**src/rtl/exec_mdu_ctrl_if.sv**
```systemverilog
// Issue/result bundle between the execute stage (master) and the multi-cycle
// multiply/divide sequencer (slave).
interface exec_mdu_ctrl_if #(
  parameter int XLEN = 64
);
  logic            start_i;
  logic [1:0]      op_i;
  logic [XLEN-1:0] a_i;
  logic [XLEN-1:0] b_i;
  logic            kill_i;
  logic            stall_o;
  logic            busy_o;
  logic            done_o;
  logic [XLEN-1:0] result_o;
  logic            zf_o;
  logic            sf_o;
  logic            of_o;
  logic            dz_o;

  modport master (
    output start_i, op_i, a_i, b_i, kill_i,
    input  stall_o, busy_o, done_o, result_o, zf_o, sf_o, of_o, dz_o
  );

  modport slave (
    input  start_i, op_i, a_i, b_i, kill_i,
    output stall_o, busy_o, done_o, result_o, zf_o, sf_o, of_o, dz_o
  );
endinterface

```
**src/rtl/exec_mdu_ctrl.sv**
```systemverilog
// Multi-cycle mulq/divq/remq sequencer for the execute stage: shift-add multiply,
// restoring divide. Define MDU_EARLY_EXIT_EN to stop MUL once the multiplier runs out of set bits.
module exec_mdu_ctrl #(
  parameter int XLEN  = 64,
  parameter int CNT_W = 7
) (
  input  logic           clk_i,
  input  logic           rst_n_i,
  exec_mdu_ctrl_if.slave mdu
);

  typedef enum logic [1:0] {ST_IDLE, ST_MUL, ST_DIV, ST_DONE} state_t;

  state_t            state_q;
  logic [CNT_W-1:0]  cnt_q;
  logic [1:0]        op_q;
  logic [XLEN-1:0]   divisor_q;
  logic [XLEN-1:0]   mplier_q;
  logic [XLEN-1:0]   quot_q;
  logic [XLEN-1:0]   rem_q;
  logic [XLEN-1:0]   result_q;
  logic [2*XLEN-1:0] prod_q;
  logic [2*XLEN-1:0] mcand_q;
  logic              done_q, zf_q, sf_q, of_q, dz_q;

  logic              issue;
  logic              is_div_op;
  logic [2*XLEN-1:0] prod_nxt;
  logic [XLEN:0]     rem_shift;
  logic              div_ge;
  logic [XLEN-1:0]   rem_nxt;
  logic [XLEN-1:0]   quot_nxt;
  logic [XLEN-1:0]   div_res;
  logic [XLEN-1:0]   dz_res;
  logic              div_last;
  logic              mul_last;

  assign issue     = mdu.start_i && !mdu.kill_i;
  assign is_div_op = (mdu.op_i == 2'd1) || (mdu.op_i == 2'd2);
  assign dz_res    = (mdu.op_i == 2'd1) ? '1 : mdu.b_i;

  assign prod_nxt  = mplier_q[0] ? (prod_q + mcand_q) : prod_q;

  // The partial remainder is always below the divisor once restored, so the
  // low XLEN bits of the subtraction are exact whenever div_ge holds.
  assign rem_shift = {rem_q, quot_q[XLEN-1]};
  assign div_ge    = (rem_shift >= {1'b0, divisor_q});
  assign rem_nxt   = div_ge ? (rem_shift[XLEN-1:0] - divisor_q) : rem_shift[XLEN-1:0];
  assign quot_nxt  = {quot_q[XLEN-2:0], div_ge};
  assign div_res   = (op_q == 2'd2) ? rem_nxt : quot_nxt;

  assign div_last  = (cnt_q == CNT_W'(1));
`ifdef MDU_EARLY_EXIT_EN
  assign mul_last  = div_last || (mplier_q[XLEN-1:1] == '0);
`else
  assign mul_last  = div_last;
`endif

  assign mdu.stall_o  = rst_n_i && !mdu.kill_i &&
                        ((state_q == ST_IDLE) ? mdu.start_i : (state_q != ST_DONE));
  assign mdu.busy_o   = (state_q != ST_IDLE);
  assign mdu.done_o   = done_q;
  assign mdu.result_o = result_q;
  assign mdu.zf_o     = zf_q;
  assign mdu.sf_o     = sf_q;
  assign mdu.of_o     = of_q;
  assign mdu.dz_o     = dz_q;

  always_ff @(posedge clk_i or negedge rst_n_i) begin
    if (!rst_n_i) begin
      state_q   <= ST_IDLE;
      cnt_q     <= '0;
      op_q      <= '0;
      divisor_q <= '0;
      mplier_q  <= '0;
      quot_q    <= '0;
      rem_q     <= '0;
      prod_q    <= '0;
      mcand_q   <= '0;
      result_q  <= '0;
      done_q    <= 1'b0;
      zf_q      <= 1'b0;
      sf_q      <= 1'b0;
      of_q      <= 1'b0;
      dz_q      <= 1'b0;
    end else begin
      done_q <= 1'b0;
      case (state_q)
        ST_IDLE: begin
          if (issue) begin
            op_q      <= mdu.op_i;
            divisor_q <= mdu.a_i;
            mplier_q  <= mdu.a_i;
            quot_q    <= mdu.b_i;
            rem_q     <= '0;
            prod_q    <= '0;
            mcand_q   <= {{XLEN{1'b0}}, mdu.b_i};
            cnt_q     <= CNT_W'(XLEN);
            if (!is_div_op) begin
              state_q <= ST_MUL;
            end else if (mdu.a_i == '0) begin
              result_q <= dz_res;
              zf_q     <= (dz_res == '0);
              sf_q     <= dz_res[XLEN-1];
              of_q     <= 1'b1;
              dz_q     <= 1'b1;
              done_q   <= 1'b1;
              state_q  <= ST_DONE;
            end else begin
              state_q <= ST_DIV;
            end
          end
        end
        ST_MUL: begin
          if (mdu.kill_i) begin
            state_q <= ST_IDLE;
          end else begin
            prod_q   <= prod_nxt;
            mcand_q  <= mcand_q << 1;
            mplier_q <= mplier_q >> 1;
            cnt_q    <= cnt_q - CNT_W'(1);
            if (mul_last) begin
              result_q <= prod_nxt[XLEN-1:0];
              zf_q     <= (prod_nxt[XLEN-1:0] == '0);
              sf_q     <= prod_nxt[XLEN-1];
              of_q     <= |prod_nxt[2*XLEN-1:XLEN];
              dz_q     <= 1'b0;
              done_q   <= 1'b1;
              state_q  <= ST_DONE;
            end
          end
        end
        ST_DIV: begin
          if (mdu.kill_i) begin
            state_q <= ST_IDLE;
          end else begin
            rem_q  <= rem_nxt;
            quot_q <= quot_nxt;
            cnt_q  <= cnt_q - CNT_W'(1);
            if (div_last) begin
              result_q <= div_res;
              zf_q     <= (div_res == '0);
              sf_q     <= div_res[XLEN-1];
              of_q     <= 1'b0;
              dz_q     <= 1'b0;
              done_q   <= 1'b1;
              state_q  <= ST_DONE;
            end
          end
        end
        // start_i here still belongs to the instruction just completed.
        ST_DONE: state_q <= ST_IDLE;
        default: state_q <= ST_IDLE;
      endcase
    end
  end

endmodule

```
**src/flat_wrapper.sv**
```systemverilog
// flat-port wrapper written by rule: the top's interface ports become plain ports
module exec_mdu_ctrl_flat 
#(
  parameter int XLEN  = 64,
  parameter int CNT_W = 7
)
  (clk_i, rst_n_i, mdu_start_i, mdu_op_i, mdu_a_i, mdu_b_i, mdu_kill_i, mdu_stall_o, mdu_busy_o, mdu_done_o, mdu_result_o, mdu_zf_o, mdu_sf_o, mdu_of_o, mdu_dz_o);
  exec_mdu_ctrl_if #(.XLEN(XLEN)) mdu_i ();
  input  logic clk_i;
  input  logic rst_n_i;
  input wire logic [$bits(mdu_i.start_i)-1:0] mdu_start_i;
  input wire logic [$bits(mdu_i.op_i)-1:0] mdu_op_i;
  input wire logic [$bits(mdu_i.a_i)-1:0] mdu_a_i;
  input wire logic [$bits(mdu_i.b_i)-1:0] mdu_b_i;
  input wire logic [$bits(mdu_i.kill_i)-1:0] mdu_kill_i;
  output wire logic [$bits(mdu_i.stall_o)-1:0] mdu_stall_o;
  output wire logic [$bits(mdu_i.busy_o)-1:0] mdu_busy_o;
  output wire logic [$bits(mdu_i.done_o)-1:0] mdu_done_o;
  output wire logic [$bits(mdu_i.result_o)-1:0] mdu_result_o;
  output wire logic [$bits(mdu_i.zf_o)-1:0] mdu_zf_o;
  output wire logic [$bits(mdu_i.sf_o)-1:0] mdu_sf_o;
  output wire logic [$bits(mdu_i.of_o)-1:0] mdu_of_o;
  output wire logic [$bits(mdu_i.dz_o)-1:0] mdu_dz_o;
  assign mdu_i.start_i = mdu_start_i;
  assign mdu_i.op_i = mdu_op_i;
  assign mdu_i.a_i = mdu_a_i;
  assign mdu_i.b_i = mdu_b_i;
  assign mdu_i.kill_i = mdu_kill_i;
  assign mdu_stall_o = mdu_i.stall_o;
  assign mdu_busy_o = mdu_i.busy_o;
  assign mdu_done_o = mdu_i.done_o;
  assign mdu_result_o = mdu_i.result_o;
  assign mdu_zf_o = mdu_i.zf_o;
  assign mdu_sf_o = mdu_i.sf_o;
  assign mdu_of_o = mdu_i.of_o;
  assign mdu_dz_o = mdu_i.dz_o;
  exec_mdu_ctrl #(.XLEN(XLEN), .CNT_W(CNT_W)) u_core (.clk_i(clk_i), .rst_n_i(rst_n_i), .mdu(mdu_i));
endmodule
```
**config.mk**
```make
export PLATFORM = ihp-sg13g2
export DESIGN_NAME = exec_mdu_ctrl_flat
export DESIGN_NICKNAME = d
export VERILOG_FILES = /design/src/rtl/exec_mdu_ctrl_if.sv /design/src/rtl/exec_mdu_ctrl.sv /design/src/flat_wrapper.sv
export SDC_FILE = /design/constraint.sdc
export NUM_CORES = 2
export LEC_CHECK = 0
export BUFFER_PORTS_ARGS = -buffer_cell sg13g2_buf_2
export CORE_MARGIN = 25
export CORE_UTILIZATION = 25
export CTS_CLUSTER_DIAMETER = 200
export CTS_CLUSTER_SIZE = 6
export DETAILED_ROUTE_END_ITERATION = 6
export GPL_TIMING_DRIVEN = 0
export HOLD_SLACK_MARGIN = 0.05
export SYNTH_ARGS = -nofsm -noshare
export SYNTH_HDL_FRONTEND = slang
export SYNTH_SLANG_ARGS = --single-unit
```
**constraint.sdc**
```tcl
create_clock -name clk_i -period 3.7 [get_ports clk_i]
set_clock_uncertainty 0.1 [all_clocks]
set_input_delay 0.185 -clock clk_i [delete_from_list [all_inputs] [get_ports clk_i]]
set_output_delay 0.185 -clock clk_i [all_outputs]
set_load 0.005 [all_outputs]
```
==> implementation parameters <==
Parameter                              Value

STA
  Final hold violations ... 0
  Maximum achievable frequency ... 250 MHz
  Number of max-fanout violations in the final report ... 1
  Worst Hold Slack ... 131 ps
  Worst Setup Slack, final ... -301 ps
  Relative slew slack ... 77.6%
  RSZ-0062 raised after global routing ... yes
  Final worst path period share ... 108%
  Slew at the pin closest to its max-slew limit ... 563 ps
  Tmin final ... 4000 ps
  Max-slew violation count ... 0
  Final setup viols ... 3

Pwr
  Power per cell area ... 250 nW/um^2
  Static Leak ... 16,700 nW
  Overall power of the completed layout ... 27.3 mW
  Worst VDD drop ... 18.2 mV

Setup path
  Count of cells along the worst register-to-register path ... 19
  Crit path from ... mdu_a_i[58]
  Data arrival time of the critical path ... 4130 ps
  Worst r2r dst ... u_core.mdu.of_o$_DFFE_PN0P_
  Worst setup slack for register-to-register paths ... -190 ps
  Reg-to-reg startpoint ... u_core.prod_q[77]$_DFFE_PN0P_
  Kind of launch point of the worst setup path ... input pin
  Crit path required time ... 3830 ps
  Last element of the critical path ... u_core.mdu.of_o$_DFFE_PN0P_
  Critical Path Sink Type ... flip-flop
  Worst-path maximum fanout ... 8
  Setup CP Type ... input pin to flip-flop

Cells and area
  Fraction of final layout cells with drive strength greater than 1 ... 11.3%
  Fill cells ... 24,800
  Area used by sequential logic in the layout ... 29,000 sq um
  Total non-filler cell area in the finished layout ... 109,000 sq um
  Area added between synthesis and finish ... 18.3%
  Area taken by multi-input logic gates ... 53,200 sq um
  Number of nets in the final layout ... 8,478
  Fin util ... 29.7%

Floorplanning
  Starting density of the core ... 25.1%
  Area of the core ... 367,000 sq um
  Floorplan die height ... 657 um
  Die Outline Area ... 432,000 sq um
  Die width ... 657 um
  Std cell rows ... 160
  Number of well taps ... 0
  Io pins ... 205

Clock network
  Clock tree from TritonCTS ... built
  Number of buffers inserted during clock tree synthesis ... 116
  H-tree levels ... 4
  Clock sink total ... 591
  Clock network latency to the later pin of the worst-skew pair ... 390 ps
  Clock root buffer master ... buf_16
  Clock edge transition at the registers on the reported setup and hold paths ... 20 ps
  Number of buffers on the longest clock path ... 3

Placement
  Area after detailed placement ... 97,700 sq um
  HPWL after detailed placement ... 278,000 um
  Minimum setup slack after placement ... -3130 ps
  Routability congestion estimate ... 0.595
  Port Buf Inserts ... 166

Routing
  Number of vias in the routed layout ... 60,600
  Post-DR vias/cell ... 7.25
  Number of nets with antenna violations after detailed routing ... 0
  Mean routed wirelength per cell ... 40.6 um
  Remaining DRCs ... 0
  Routed wire length ... 340,000 um
  Number of iterations in the first detailed-routing pass ... 5
  Detailed router's first-iteration violation count ... 6,247

GRT
  Gr ovfl total ... 0
  Global-route wire length before repair ... 469,000 um
  Metal2 usage ... 22.0%
  Pin count of the biggest net entering global routing ... 17
  Overall routing resource usage ... 9.66%
  GRT busiest layer ... Metal2
  Metal4 track utilization from global routing ... 1.86%
  Number of antenna violations at the first check in global routing ... 15
  Metal3 layer usage reported by global route ... 15.5%
  Vias in the first global route ... 55,100

Synthesis
  Netlist Area Pre-Place ... 92,200 sq um
  Syn Inst Count ... 7,143
  Seq cells post-synth ... 591
  Yosys cell types ... 40
  Mean area per synthesized cell ... 12.9 sq um
  Warnings, synthesis ... 1
  Syn Nets ... 7,277
  Sequential share of the synthesized area ... 31.4%

Job
  Max-cap violations ... 0

Hold path
  Min-delay worst type ... input pin to flip-flop

Run status
  Run status ... complete, but fails checks
  Failing checks ... fanout limit, setup timing
==> worst min path at each step <==
stage,cells after the start,from,slack (ps),endpoint
2_1_floorplan,2,u_core.mplier_q[10]$_DFFE_PN0P_,160,u_core.mplier_q[10]$_DFFE_PN0P_
3_3_place_gp,2,u_core.mplier_q[17]$_DFFE_PN0P_,170,u_core.mplier_q[17]$_DFFE_PN0P_
3_5_place_dp,2,u_core.mplier_q[37]$_DFFE_PN0P_,180,u_core.mplier_q[37]$_DFFE_PN0P_
4_1_cts,3,mdu_b_i[62],50,u_core.mcand_q[62]$_DFFE_PN0P_
5_1_grt,3,mdu_b_i[11],50,u_core.quot_q[11]$_DFFE_PN0P_
6_report,3,mdu_b_i[11],130,u_core.quot_q[11]$_DFFE_PN0P_
==> state kept, by name, summed over array words and instances (netlist names), 2 cells and up <==
register / flops
u_core.mcand_q: 128
u_core.prod_q: 128
u_core.divisor_q: 64
u_core.mplier_q: 64
u_core.quot_q: 64
u_core.rem_q: 64
u_core.mdu.result_o: 63
u_core.cnt_q: 7
u_core.op_q: 2
u_core.state_q: 2
==> final cells by class <==
type,count,area share [%]
plain buffers,947,8.05
clock buffers,130,5.39
diodes,1,0.00499
inverters,276,1.39
flip-flops and latches,591,26.6
multi-input cells,5304,48.8
repair buffers,1108,9.83
==> synth_stat cells (all sizes together) <==
library cell	number	area share [%]
buf	972	9.7
o21ai	912	9.0
nand2	761	6.0
a21oi	598	5.9
dfrbpq	591	31
nor2	457	3.6
and2	298	2.9
xnor2	284	4.5
inv	276	1.6
nand3	261	2.6
nor3	209	2.1
a21o	201	2.8
xor2	158	2.5
a221oi	148	2.3
nand2b	140	1.4
nor4	119	1.6
mux2	112	2.2
nor2b	107	1.1
a22oi	105	1.2
or2	104	1.0
nand4	100	1.2
and3	89	1.2
nand3b	44	0.61
or3	38	0.53
and4	31	0.49
or4	28	0.44
==> kinds of logic after synthesis <==
| logic type | synth area share, % |
|---|---|
| xor gates and xnor gates | 6.96 |
| buffers and inverters | 11.4 |
| DFF | 31.4 |
| muxes | 2.20 |
| and+or+nand+nor | 26.8 |
| AOI/OAI and AO/OA | 21.3 |
==> per-stage QoR <==
stage	cells	setup TNS, ps
2_1_floorplan	7143	0
3_5_place_dp	7852	-201540
4_1_cts	8274	-139
5_1_grt	8356	-930
3_3_place_gp	7309	-2561580
6_report	8357	-638
==> power breakdown <==
part	internal (mW)	switching [mW]
clock network	5.06	2.43
registers	10.4	0.467
logic	3.38	5.53
==> critical path, stage by stage <==
cell and delay (ps):
dlygate4sd3_1 380, buf_2 110, nor4_1 210, nand4_1 220, nor2_1 310, nand4_1 220
nand2b_1 70, buf_2 140, buf_8 140, nand4_1 240, a221oi_1 290, and4_1 210
nand4_1 140, nor4_2 170, nand4_1 150, nor4_2 150, nand4_1 250, or4_1 270
nor4_2 180, a22oi_1 100
==> timing repair <==
action	in CTS	in global routing
endpoints found under the hold margin	245	0
pin swaps	130	140
setup endpoints to repair	167	42
gates resized for setup	205	114
hold buffers	128	0
setup buffers	172	105
==> per-layer routing <==
layer	up-vias	wire, um
Metal1	27200	-
Metal2	28700	145000
Metal3	4492	149000
Metal4	280	43700
Metal5	-	2300
==> cells in the final DEF, fill, tap and decap left out, drive strengths merged, types with 107 or more instances in the layout <==
cell type       n
nor4          119
dfrbpq        591
dlygate4sd3   128
a221oi        148
mux2          112
nand2         761
nand2b        140
inv           276
a21o          201
nand3         261
xnor2         284
buf          2057
and2          298
nor2          457
a21oi         598
xor2          158
o21ai         912
nor2b         107
nor3          209
Power figures use the tool's default switching activity.
